<file path="src/rtl/lab4_logic_bank.sv">
// lab4_logic_bank: three fixed Boolean functions with registered outputs
// and a built-in 16-pattern sweep engine that counts the ones per output.
//
// Ports:
//   clk, rst           clock, synchronous active-high reset
//   in_valid, a..d     direct-mode sample strobe and inputs (a = MSB)
//   sweep_start        begin exhaustive sweep (accepted only when idle)
//   y1, y2, y3         registered f1(A,B,C), f2(A,B,C), f3(A,B,C,D)
//   out_valid          y1..y3 updated this cycle
//   sweep_active       sweep in progress
//   sweep_idx          pattern {A,B,C,D} behind current y during sweep
//   sweep_done         one-cycle pulse alongside the pattern-15 result
//   ones1..ones3       count of ones per output over the last sweep
module lab4_logic_bank (
  input  logic       clk,
  input  logic       rst,
  input  logic       in_valid,
  input  logic       a,
  input  logic       b,
  input  logic       c,
  input  logic       d,
  input  logic       sweep_start,
  output logic       y1,
  output logic       y2,
  output logic       y3,
  output logic       out_valid,
  output logic       sweep_active,
  output logic [3:0] sweep_idx,
  output logic       sweep_done,
  output logic [4:0] ones1,
  output logic [4:0] ones2,
  output logic [4:0] ones3
);

  typedef enum logic {
    S_IDLE,
    S_SWEEP
  } state_t;

  state_t     state_q, state_d;
  logic [3:0] cnt_q, cnt_d;
  logic       y1_q, y1_d;
  logic       y2_q, y2_d;
  logic       y3_q, y3_d;
  logic       ov_q, ov_d;
  logic [3:0] idx_q, idx_d;
  logic       done_q, done_d;
  logic [4:0] ones1_q, ones1_d;
  logic [4:0] ones2_q, ones2_d;
  logic [4:0] ones3_q, ones3_d;

  // Pattern is {A,B,C,D}; f1/f2 ignore D.
  function automatic logic f1(input logic [3:0] p);
    f1 = (~p[3] & ~p[1]) | (p[3] & p[2]);
  endfunction

  function automatic logic f2(input logic [3:0] p);
    f2 = p[3] ^ p[2] ^ p[1];
  endfunction

  function automatic logic f3(input logic [3:0] p);
    f3 = (p[3] & p[2]) | (p[1] & p[0]);
  endfunction

  logic [3:0] pin;
  logic       s1, s2, s3;

  assign pin = {a, b, c, d};
  assign s1  = f1(cnt_q);
  assign s2  = f2(cnt_q);
  assign s3  = f3(cnt_q);

  always_comb begin
    state_d = state_q;
    cnt_d   = cnt_q;
    y1_d    = y1_q;
    y2_d    = y2_q;
    y3_d    = y3_q;
    ov_d    = 1'b0;
    idx_d   = idx_q;
    done_d  = 1'b0;
    ones1_d = ones1_q;
    ones2_d = ones2_q;
    ones3_d = ones3_q;
    unique case (state_q)
      S_IDLE: begin
        if (sweep_start) begin
          state_d = S_SWEEP;
          cnt_d   = 4'd0;
          ones1_d = 5'd0;
          ones2_d = 5'd0;
          ones3_d = 5'd0;
        end else if (in_valid) begin
          y1_d = f1(pin);
          y2_d = f2(pin);
          y3_d = f3(pin);
          ov_d = 1'b1;
        end
      end
      S_SWEEP: begin
        y1_d    = s1;
        y2_d    = s2;
        y3_d    = s3;
        ov_d    = 1'b1;
        idx_d   = cnt_q;
        ones1_d = ones1_q + {4'd0, s1};
        ones2_d = ones2_q + {4'd0, s2};
        ones3_d = ones3_q + {4'd0, s3};
        cnt_d   = cnt_q + 4'd1;
        // Pattern 15 is the last; the counter wraps to 0 here.
        if (cnt_q == 4'd15) begin
          done_d  = 1'b1;
          state_d = S_IDLE;
        end
      end
      default: state_d = S_IDLE;
    endcase
  end

  always_ff @(posedge clk) begin
    if (rst) begin
      state_q <= S_IDLE;
      cnt_q   <= 4'd0;
      y1_q    <= 1'b0;
      y2_q    <= 1'b0;
      y3_q    <= 1'b0;
      ov_q    <= 1'b0;
      idx_q   <= 4'd0;
      done_q  <= 1'b0;
      ones1_q <= 5'd0;
      ones2_q <= 5'd0;
      ones3_q <= 5'd0;
    end else begin
      state_q <= state_d;
      cnt_q   <= cnt_d;
      y1_q    <= y1_d;
      y2_q    <= y2_d;
      y3_q    <= y3_d;
      ov_q    <= ov_d;
      idx_q   <= idx_d;
      done_q  <= done_d;
      ones1_q <= ones1_d;
      ones2_q <= ones2_d;
      ones3_q <= ones3_d;
    end
  end

  assign y1           = y1_q;
  assign y2           = y2_q;
  assign y3           = y3_q;
  assign out_valid    = ov_q;
  assign sweep_active = (state_q == S_SWEEP);
  assign sweep_idx    = idx_q;
  assign sweep_done   = done_q;
  assign ones1        = ones1_q;
  assign ones2        = ones2_q;
  assign ones3        = ones3_q;

endmodule

</file>
<file path="config.mk">
export PLATFORM = ihp-sg13g2
export DESIGN_NAME = lab4_logic_bank
export DESIGN_NICKNAME = d
export VERILOG_FILES = /design/src/rtl/lab4_logic_bank.sv
export SDC_FILE = /design/constraint.sdc
export NUM_CORES = 1
export LEC_CHECK = 0
export BUFFER_PORTS_ARGS = -buffer_cell sg13g2_buf_2
export CAP_MARGIN = 20
export CORE_ASPECT_RATIO = 0.8
export CORE_MARGIN = 18
export CORE_UTILIZATION = 49
export CTS_CLUSTER_DIAMETER = 40
export CTS_CLUSTER_SIZE = 4
export DETAILED_ROUTE_END_ITERATION = 10
export PLACE_DENSITY_LB_ADDON = 0.05
export SETUP_SLACK_MARGIN = 0.05
export SYNTH_ARGS = -nofsm -noshare
export SYNTH_HDL_FRONTEND = slang
export SYNTH_SLANG_ARGS = --single-unit
</file>
<file path="constraint.sdc">
create_clock -name clk -period 1 [get_ports clk]
set_input_delay 0.1 -clock clk [delete_from_list [all_inputs] [get_ports clk]]
set_output_delay 0.1 -clock clk [all_outputs]
set_load 0.02 [all_outputs]
</file>
==> impl_metrics.py, run 1 <==
metrics = {
    "run_status": {
        "status": "finished clean",
    },
    "cells_and_area": {
        "nets": 269,
        "syn_to_final_growth_pct": 34.82,
        "nFillCells": 281,
        "n_antenna_cell": 0,
        "final_cell_mix": "buf_2 (40), tiehi (29), buf_1 (24), dfrbpq_1 (24), nand2_1 (18)",
        "fin_cells": 266,
        "layout_commonest_cell": "buf_2",
        "drive_gt1_share_pct": 27.44,
    },
    "floorplan": {
        "tapCellCount": 0,
        "rows": 17,
        "die_w_um": 119.5,
        "core_area_mm2": 0.005336,
        "dieArea_mm2": 0.01228,
        "io-pin-count": 33,
        "start_util_pct": 51.17,
        "die_h_um": 102.8,
    },
    "timing": {
        "fin_tns_setup_ns": 0,
        "rsz0062_at_grt": "true",
        "fmax_ghz": 1.057,
        "drv_fanout": 0,
        "finClkSkew_ns": 0.007309,
        "fin_crit_ns": 0.9465,
        "setup_viol": 0,
        "finalHoldViolCount": 0,
        "relSlewSlack_pct": 92.09,
        "finalCritPeriodShare_pct": 94.65,
        "whs_ns": 0.07367,
        "slew_violations": 0,
        "tightestPinTransition_ns": 0.1983,
    },
    "yosys": {
        "ys_seq_elements": 29,
        "synth.top_cell.area_share_pct": 52.03,
        "synth_comb_area_leader": "simple AND/OR/NAND/NOR gates",
        "seq_area_frac_synth_pct": 52.03,
        "syn_avg_cell_area_um2": 16.45,
        "synthXorXnorAreaFrac_pct": 5.316,
        "muxShareOfSynthArea_pct": 2.658,
        "synthTopCellsByArea": "dfrbpq_1 (52%), a21oi_1 (7.0%), nand2_1 (4.8%)",
        "yosys.area.top_type": "dfrbpq_1",
        "synthCells": 166,
        "yosys_warnings": 1,
        "synth_cell_types": 25,
        "yosys.area_share.simple_pct": 25.12,
        "synth_compound_area_share_pct": 10.56,
        "syn_area_mm2": 0.002731,
    },
    "drt": {
        "avgViaCountPerCell": 5.180,
        "routed.top_layer": "Metal4",
        "drt-initial-drc-count": 81,
        "metal4WireLength_um": 190,
        "drc": 0,
        "avgRoutedWirePerCell_um": 19.26,
        "metal2Wirelength_um": 2830,
        "postRouteAntennaNets": 0,
        "drtPass1Iterations": 4,
        "wirelength_um": 5124,
        "metal3_length_um": 2103,
        "vias": 1378,
    },
    "setup_path": {
        "crit_path_max_fanout": 8,
        "startpoint_type": "register",
        "r2r.worst_path.cells": 5,
        "critical_path_arrival_ns": 1.06,
        "reg2reg_slack_ns": 0.05,
        "end_kind": "register",
        "path_class": "reg -> reg",
        "required_ns": 1.11,
    },
    "power": {
        "p_int_mw": 2.055,
        "combPwrFrac_pct": 7.0,
        "p_switching_mw": 0.4251,
        "clock_power_share_pct": 27.9,
        "p_seq_share_pct": 65.1,
        "netSwitchingFraction_pct": 17.14,
        "p_per_area_mw_per_mm2": 673.6,
        "leakagePower_nw": 119.2,
        "vdd_drop_max_mv": 7.207,
    },
    "clock_network": {
        "cts_buffers": 9,
        "cts_hold_buf": 0,
        "clk_pin_slew_ns": 0.04,
        "cts.path.max_buffers": 2,
        "worstSkewPairLatency_ns": 0.22,
        "cts_sinks": 29,
        "htree_levels": 3,
        "cts_tree": "done",
        "root_buffer": "buf_4",
    },
    "grt": {
        "grt_pass1_vias": 1406,
        "gr-total-overflow": 0,
        "track_usage_pct": 6.284,
        "grt_max_degree": 9,
        "grt_pass1_wl_um": 8402,
        "antenna_found_initial": 0,
    },
    "place": {
        "dp_hpwl_um": 3918,
        "dp.cells": 240,
        "portBuffers": 32,
        "gp_congestion": 0.4483,
    },
    "hold_path": {
        "hold_depth": 2,
        "hold_class": "in -> reg",
    },
    "flow_run": {
        "cap_violations": 0,
    },
}
## cell usage after synthesis
cell / instances
a21o_1: 4
a21oi_1: 21
a22oi_1: 1
and2_1: 2
buf_1: 6
buf_8: 1
dfrbpq_1: 29
inv_1: 8
mux2_1: 4
nand2_1: 18
nand2b_1: 4
nand3_1: 6
nand3b_1: 4
nand4_1: 3
nor2_1: 17
nor2b_1: 3
nor3_1: 12
nor3_2: 1
o21ai_1: 4
or2_1: 2
or2_2: 1
or3_2: 4
tiehi: 1
xnor2_1: 8
xor2_1: 2
## worst paths after layout
| kind | start | endpoint |
|---|---|---|
| setup / recovery | cnt_q[1]$_SDFFE_PP0P_ | ones2[4]$_SDFFE_PP0P_ |
| hold / removal | rst | ones2[3]$_SDFFE_PP0P_ |
| setup reg to reg | cnt_q[1]$_SDFFE_PP0P_ | ones2[4]$_SDFFE_PP0P_ |
| hold reg to reg | sweep_idx[3]$_SDFFE_PP0P_ | sweep_idx[3]$_SDFFE_PP0P_ |
## sequential cells by signal, indices dropped and copies added, names as in the netlist, 4 cells and up
signal / count
sweep_idx: 4
ones1: 5
ones3: 5
cnt_q: 4
ones2: 5
## power by group through the flow
| stage | registers (mW) | logic, mW | clock network, mW |
|---|---|---|---|
| 3_5_place_dp | 1.63 | 0.162 | 0 |
| 4_1_cts | 1.61 | 0.166 | 0.703 |
| 6_report | 1.61 | 0.174 | 0.691 |
| 5_1_grt | 1.62 | 0.194 | 0.781 |
| 2_1_floorplan | 1.64 | 0.0872 | 0 |
| 3_3_place_gp | 1.63 | 0.161 | 0 |
## metrics by stage
step / total power [mW] / area (um^2) / utilization, % / worst slack (ns)
6_report: 2.480 / 3681 / 68.99 / 0.05354
5_1_grt: 2.591 / 3681 / 68.99 / -0.007331
4_1_cts: 2.482 / 3576 / 67.02 / 0.04162
3_5_place_dp: 1.793 / 3348 / 62.73 / 0.04338
3_3_place_gp: 1.791 / 3348 / 62.73 / 0.04419
2_1_floorplan: 1.727 / 2936 / - / 0.02323
## layout make-up
cell class | instances | area, um^2 | area share [%]
clock inverters | 3 | 16.33 | 0.4436
clock buffers | 13 | 159.7 | 4.337
multi-input cells | 121 | 1243 | 33.76
flip-flops and latches | 29 | 1430 | 38.84
inverters | 8 | 43.55 | 1.183
tie cells | 29 | 210.5 | 5.717
repair buffers | 63 | 578.8 | 15.72
## timing repair
item | 4_1_cts | 5_1_grt
gates resized for setup | 2 | 19
hold endpoints to repair | 0 | 0
setup buffers | 6 | 5
pin swaps | 2 | 14
endpoints found under the setup margin | 6 | 26
## kinds of logic (layout without fill, tap and decap cells)
| kind of cell | count (synthesis) | after routing |
|---|---|---|
| simple gates | 77 | 77 |
| compound gates | 30 | 30 |
| flops | 29 | 29 |
| buf+inv | 15 | 87 |
| xor+xnor | 10 | 10 |
| mux | 4 | 4 |
| other cells | 1 | 29 |
## critical path: stages, from the launching register on
cell	delay (ns)
dfrbpq_2	0.20
xor2_1	0.11
xnor2_1	0.14
buf_8	0.11
nor3_2	0.10
mux2_1	0.18
## per-layer routing
metal   GRT usage [%]  vias to the layer above
Metal5              0                        -
Metal1              -                      752
Metal2          16.85                      585
Metal4              0                        0
Metal3          9.174                       41
Note: power is estimated with default switching activity, not from simulation.
==> run 2: changes to the inputs <==
--- a/config.mk
+++ b/config.mk
@@ -9,7 +9,7 @@
 export CAP_MARGIN = 20
 export CORE_ASPECT_RATIO = 0.8
 export CORE_MARGIN = 18
-export CORE_UTILIZATION = 49
+export CORE_UTILIZATION = 55
 export CTS_CLUSTER_DIAMETER = 40
 export CTS_CLUSTER_SIZE = 4
 export DETAILED_ROUTE_END_ITERATION = 10
==> constraint.sdc (replaced) <==
create_clock -name clk -period 0.9 [get_ports clk]
set_input_delay 0.09 -clock clk [delete_from_list [all_inputs] [get_ports clk]]
set_output_delay 0.09 -clock clk [all_outputs]
set_load 0.02 [all_outputs]
==> run 2 against run 1 <==
Core utilization up 14 points. Cell count up 5.6%. Sequential power increased by 11%. Largest cell class unchanged. Wire length grew 15%. Maximum frequency about the same. The run now ends with negative setup slack unresolved. Clock-buffer cell count shrank 1. Clock power grew 9.7%. Worst hold slack gained 0.036 ns. Critical path depth is the same. Design area up 6.4%. Sequential cell count unchanged.
==> impl_metrics.py, run 2 (synthesized netlist as in run 1, its figures left out) <==
metrics = {
    "drt": {
        "drt-initial-drc-count": 117,
        "drc": 0,
        "drtPass1Iterations": 4,
        "wirelength_um": 5909,
        "avgRoutedWirePerCell_um": 21.03,
        "postRouteAntennaNets": 0,
        "avgViaCountPerCell": 5.359,
        "vias": 1506,
    },
    "timing": {
        "finalCritPeriodShare_pct": 105.2,
        "finalHoldViolCount": 0,
        "rsz0062_at_grt": "true",
        "slew_violations": 0,
        "setup_viol": 10,
        "finClkSkew_ns": 0.005739,
        "tightestPinTransition_ns": 0.2163,
        "fin_tns_setup_ns": -0.2099,
        "drv_fanout": 0,
        "setup_slack_ns": -0.04683,
        "fin_crit_ns": 0.9468,
        "fmax_ghz": 1.056,
        "relSlewSlack_pct": 91.37,
    },
    "grt": {
        "grt_max_degree": 9,
        "antenna_found_initial": 0,
        "grt_pass1_wl_um": 9072,
        "grt_pass1_vias": 1457,
        "track_usage_pct": 7.425,
        "gr-total-overflow": 0,
    },
    "setup_path": {
        "reg2reg_slack_ns": -0.05,
        "r2r_end": "ones2[3]$_SDFFE_PP0P_",
        "end_kind": "register",
        "required_ns": 0.98,
        "startpoint_type": "register",
        "crit_path_max_fanout": 8,
        "critPathBufInv": 1,
        "slowest_delay_ns": 0.20,
        "cp_cell_sequence": "xor2_1, xnor2_1, buf_8, or3_2, a21oi_2",
        "r2r.worst_path.cells": 5,
        "cp.depth": 5,
        "critPathTopFamily": "XOR/XNOR gates",
        "cp_slowest_cell": "dfrbpq_2",
        "reg2reg_from": "cnt_q[1]$_SDFFE_PP0P_",
        "path_class": "reg -> reg",
        "critical_path_arrival_ns": 1.02,
    },
    "place": {
        "dp_hpwl_um": 4220,
        "gp_congestion": 0.4600,
        "portBuffers": 32,
    },
    "cells_and_area": {
        "syn_to_final_growth_pct": 43.39,
        "nets": 285,
        "fin_util_pct": 82.75,
        "final_cell_mix": "buf_2 (41), buf_1 (32), tiehi (29)",
        "drive_gt1_share_pct": 30.60,
        "layout_commonest_cell": "buf_2",
        "n_antenna_cell": 0,
    },
    "hold_path": {
        "hold_class": "in -> reg",
        "hp-start": "sweep_start",
        "hold_depth": 3,
        "min_delay_worst_endpoint": "sweep_active$_SDFF_PP0_",
    },
    "floorplan": {
        "core_area_mm2": 0.004732,
        "die_w_um": 114.8,
        "die_h_um": 99.02,
        "io-pin-count": 33,
        "start_util_pct": 57.71,
        "dieArea_mm2": 0.01137,
        "tapCellCount": 0,
        "rows": 16,
    },
    "power": {
        "p_int_mw": 2.308,
        "leakagePower_nw": 76.88,
        "clock_power_share_pct": 27.1,
        "p_switching_mw": 0.4922,
        "p_seq_share_pct": 63.9,
        "p_per_area_mw_per_mm2": 715.1,
        "combPwrFrac_pct": 9.0,
        "vdd_drop_max_mv": 7.413,
        "netSwitchingFraction_pct": 17.58,
    },
    "clock_network": {
        "cts_tree": "done",
        "clk_pin_slew_ns": 0.04,
        "root_buffer": "buf_4",
        "cts_sinks": 29,
        "cts_buffers": 9,
        "cts.path.max_buffers": 2,
        "htree_levels": 3,
        "worstSkewPairLatency_ns": 0.21,
    },
    "flow_run": {
        "cap_violations": 0,
    },
    "run_status": {
        "violations": "negative setup slack",
        "status": "complete, but fails checks",
    },
}
==> run 2: changes by cell type in the layout (fill, tap and decap cells not counted), sizes merged <==
cell	change
buf	+15
==> run 2: tightest hold or removal path, cell delays in order <==
cell	delay, ns
buf_2	0.09
nor2_2	0.06
nor3_1	0.04
==> run 2: stage by stage <==
step / instances / cell area [um^2] / total power [mW] / hold slack (ns) / worst slack (ns)
after global placement: 250 / 3429 / 1.993 / 0.2895 / -0.009228
after floorplan: 194 / 2959 / 1.926 / 0.2245 / -0.07631
after detailed placement: 250 / 3429 / 1.999 / 0.2940 / -0.04828
after global routing: 281 / 3915 / 2.892 / 0.1170 / -0.08566
final: 281 / 3915 / 2.800 / 0.1097 / -0.04683
after CTS: 277 / 3779 / 2.770 / 0.1233 / -0.04496
==> run 2: area by class of cell <==
type                            count  area [um^2]
Clock buffer                       12        152.4
Clock inverter                      3        16.33
Fill cell                         185        816.5
Inverter                            8        45.36
Multi-Input combinational cell    121         1277
Sequential cell                    29         1428
Tie cell                           29        210.5
Timing Repair Buffer               79        785.6
==> run 2: layer usage <==
metal   GRT usage (%)  wire length [um]
Metal2          21.11              3472
Metal3          9.869              2115
Metal5              0                 0
Metal4         0.1279               320
==> run 2: what timing repair did <==
| item | in CTS | in global routing |
|---|---|---|
| hold buffers | 0 | 0 |
| pin swaps | 16 | 11 |
| setup buffers | 13 | 6 |
| setup endpoints to repair | 19 | 26 |
| resized for setup | 16 | 20 |
==> run 2: power by group through the flow <==
stage | Sequential (mW) | Clock, mW | Combinational (mW)
global placement | 1.81 | 0 | 0.185
finish | 1.79 | 0.758 | 0.252
CTS | 1.79 | 0.761 | 0.220
global route | 1.79 | 0.826 | 0.276
floorplan | 1.82 | 0 | 0.102
detailed placement | 1.81 | 0 | 0.189
==> run 2: worst max-delay path by stage <==
stage	slack [ns]	from	end
floorplan	-0.08	cnt_q[1]$_SDFFE_PP0P_	ones2[4]$_SDFFE_PP0P_
global placement	-0.009	cnt_q[1]$_SDFFE_PP0P_	ones3[2]$_SDFFE_PP0P_
detailed placement	-0.05	cnt_q[1]$_SDFFE_PP0P_	ones2[3]$_SDFFE_PP0P_
CTS	-0.04	cnt_q[1]$_SDFFE_PP0P_	ones2[4]$_SDFFE_PP0P_
global route	-0.09	cnt_q[2]$_SDFFE_PP0P_	ones3[1]$_SDFFE_PP0P_
finish	-0.05	cnt_q[1]$_SDFFE_PP0P_	ones2[3]$_SDFFE_PP0P_
==> run 3: changes to the inputs <==
--- a/config.mk
+++ b/config.mk
@@ -9,7 +9,8 @@
 export CAP_MARGIN = 20
 export CORE_ASPECT_RATIO = 0.8
 export CORE_MARGIN = 18
-export CORE_UTILIZATION = 55
+export CORE_UTILIZATION = 56
+export CTS_BUF_LIST = sg13g2_buf_8
 export CTS_CLUSTER_DIAMETER = 40
 export CTS_CLUSTER_SIZE = 4
 export DETAILED_ROUTE_END_ITERATION = 10
==> run 3 against run 2 <==
The run still ends with negative setup slack unresolved. Sequential share of layout area rose by 0.11 points. Sequential power barely moved. Core utilization rose by 0.16 points. Design area fell by 0.42%. Sequential cell count did not move. Highest routed layer unchanged.
==> impl_metrics.py, run 3 (synthesized netlist as in run 1, its figures left out) <==
metrics = {
    "run_status": {
        "status": "complete, but fails checks",
        "violations": "negative setup slack",
    },
    "setup_path": {
        "cp_slowest_cell": "dfrbpq_1",
        "timing.critical_path.mode_cell": "buf_2",
        "r2r_end": "ones3[4]$_SDFFE_PP0P_",
        "crit_path_max_fanout": 4,
        "r2r.worst_path.cells": 6,
        "reg2reg_slack_ns": -0.08,
        "critical_path_arrival_ns": 1.02,
        "required_ns": 0.94,
        "cp_cell_sequence": "buf_2, a22oi_1, buf_2, nor3_1, xnor2_1, nor2_1",
        "end_kind": "register",
        "startpoint_type": "register",
        "path_class": "reg -> reg",
        "reg2reg_from": "cnt_q[1]$_SDFFE_PP0P_",
        "slowest_delay_ns": 0.20,
    },
    "place": {
        "gp_congestion": 0.4587,
        "place_area_mm2": 0.003411,
        "dp_slack_ns": -0.008758,
        "dp_hpwl_um": 4325,
        "portBuffers": 32,
        "dp.cells": 252,
    },
    "grt": {
        "grt_pass1_vias": 1486,
        "gr-total-overflow": 0,
        "grt_util_metal2_pct": 21.59,
        "grt_pass1_wl_um": 9568,
        "use_metal3_pct": 11.10,
        "use_metal4_pct": 0.2159,
        "track_usage_pct": 7.899,
        "top_usage_layer": "Metal2",
        "antenna_found_initial": 0,
        "grt_max_degree": 9,
    },
    "timing": {
        "setup_slack_ns": -0.07580,
        "rsz0062_at_grt": "true",
        "drv_fanout": 0,
        "finalHoldViolCount": 0,
        "relSlewSlack_pct": 90.54,
        "slew_violations": 0,
        "fin_crit_ns": 0.9758,
        "tightestPinTransition_ns": 0.2373,
        "finalCritPeriodShare_pct": 108.4,
        "fmax_ghz": 1.025,
        "setup_viol": 16,
        "finClkSkew_ns": 0.002690,
    },
    "hold_path": {
        "hold_class": "in -> reg",
        "min_delay_worst_endpoint": "ones2[1]$_SDFFE_PP0P_",
        "hp-start": "rst",
        "hold_depth": 2,
    },
    "cells_and_area": {
        "final_cell_mix": "buf_2 (42), tiehi (29), buf_1 (29)",
        "n_antenna_cell": 0,
        "layout_commonest_cell": "buf_2",
        "nets": 281,
        "fin_util_pct": 82.91,
        "fin_cells": 277,
        "finalInstanceArea_mm2": 0.003899,
        "drive_gt1_share_pct": 30.69,
        "syn_to_final_growth_pct": 42.79,
    },
    "clock_network": {
        "cts_buffers": 9,
        "clk_pin_slew_ns": 0.03,
        "cts_sinks": 29,
        "cts.path.max_buffers": 2,
        "root_buffer": "buf_8",
        "cts_tree": "done",
        "worstSkewPairLatency_ns": 0.17,
        "cts_hold_buf": 0,
        "htree_levels": 3,
    },
    "floorplan": {
        "dieArea_mm2": 0.01123,
        "die_h_um": 98.46,
        "die_w_um": 114.1,
        "io-pin-count": 33,
        "rows": 16,
        "tapCellCount": 0,
        "start_util_pct": 58.06,
        "core_area_mm2": 0.004703,
    },
    "power": {
        "finalPower_mw": 3.173,
        "p_per_area_mw_per_mm2": 813.8,
        "vdd_drop_max_mv": 6.990,
        "leakagePower_nw": 79.71,
    },
    "drt": {
        "wirelength_um": 6152,
        "postRouteAntennaNets": 0,
        "drtPass1Iterations": 4,
        "avgRoutedWirePerCell_um": 22.21,
        "drt-initial-drc-count": 167,
        "avgViaCountPerCell": 5.509,
        "drc": 0,
        "vias": 1526,
    },
    "flow_run": {
        "cap_violations": 0,
    },
}
[run 3: final cells by class]
type,count,area [um^2]
clock buffer,9,212.3
clock inverter,6,32.66
fill,173,803.8
inverter,8,43.55
multi-input combinational,121,1297
sequential,29,1426
tie,29,210.5
timing repair buffer,75,676.8
[run 3: through the flow]
step                hold WS, ns  setup TNS (ns)
CTS                      0.1034        -0.02886
global placement         0.2685               0
floorplan                0.2245         -0.3690
global route             0.1096          -1.380
detailed placement       0.2791        -0.01330
finish                   0.1073         -0.5856
[run 3: power by group]
part           switching, mW  internal, mW
Combinational          0.142        0.0926
Sequential            0.0123          1.78
Clock                  0.392         0.751
[run 3: timing repair]
action	in CTS	in global routing
resized for setup	17	20
setup endpoints to repair	22	27
setup buffers	8	3
pin swaps	11	10
hold endpoints to repair	0	0
[run 3: routing by layer]
metal | vias up | wire length, um
Metal1 | 772 | -
Metal2 | 688 | 3519
Metal3 | 66 | 2259
Metal4 | 0 | 372
Metal5 | - | 0
[run 3: how the worst max path moves through the flow]
stage                       endpoint                  start  slack (ns)  depth (start not counted)
6_report       ones3[4]$_SDFFE_PP0P_  cnt_q[1]$_SDFFE_PP0P_       -0.08                          6
5_1_grt        ones3[4]$_SDFFE_PP0P_  cnt_q[1]$_SDFFE_PP0P_       -0.13                          6
4_1_cts        ones2[4]$_SDFFE_PP0P_  cnt_q[1]$_SDFFE_PP0P_       -0.01                          5
3_5_place_dp   ones3[2]$_SDFFE_PP0P_  cnt_q[2]$_SDFFE_PP0P_      -0.009                          5
3_3_place_gp   ones3[2]$_SDFFE_PP0P_  cnt_q[2]$_SDFFE_PP0P_       0.006                          5
2_1_floorplan  ones2[4]$_SDFFE_PP0P_  cnt_q[1]$_SDFFE_PP0P_       -0.08                          5
[run 3: worst max-delay path: cells and delay by family (launching register included)]
family | cells | cell delay, ns
AO/OA/AOI/OAI | 1 | 0.10
XOR/XNOR | 1 | 0.13
buffers and inverters | 2 | 0.23
flip-flops | 1 | 0.20
AND/OR/NAND/NOR | 2 | 0.20
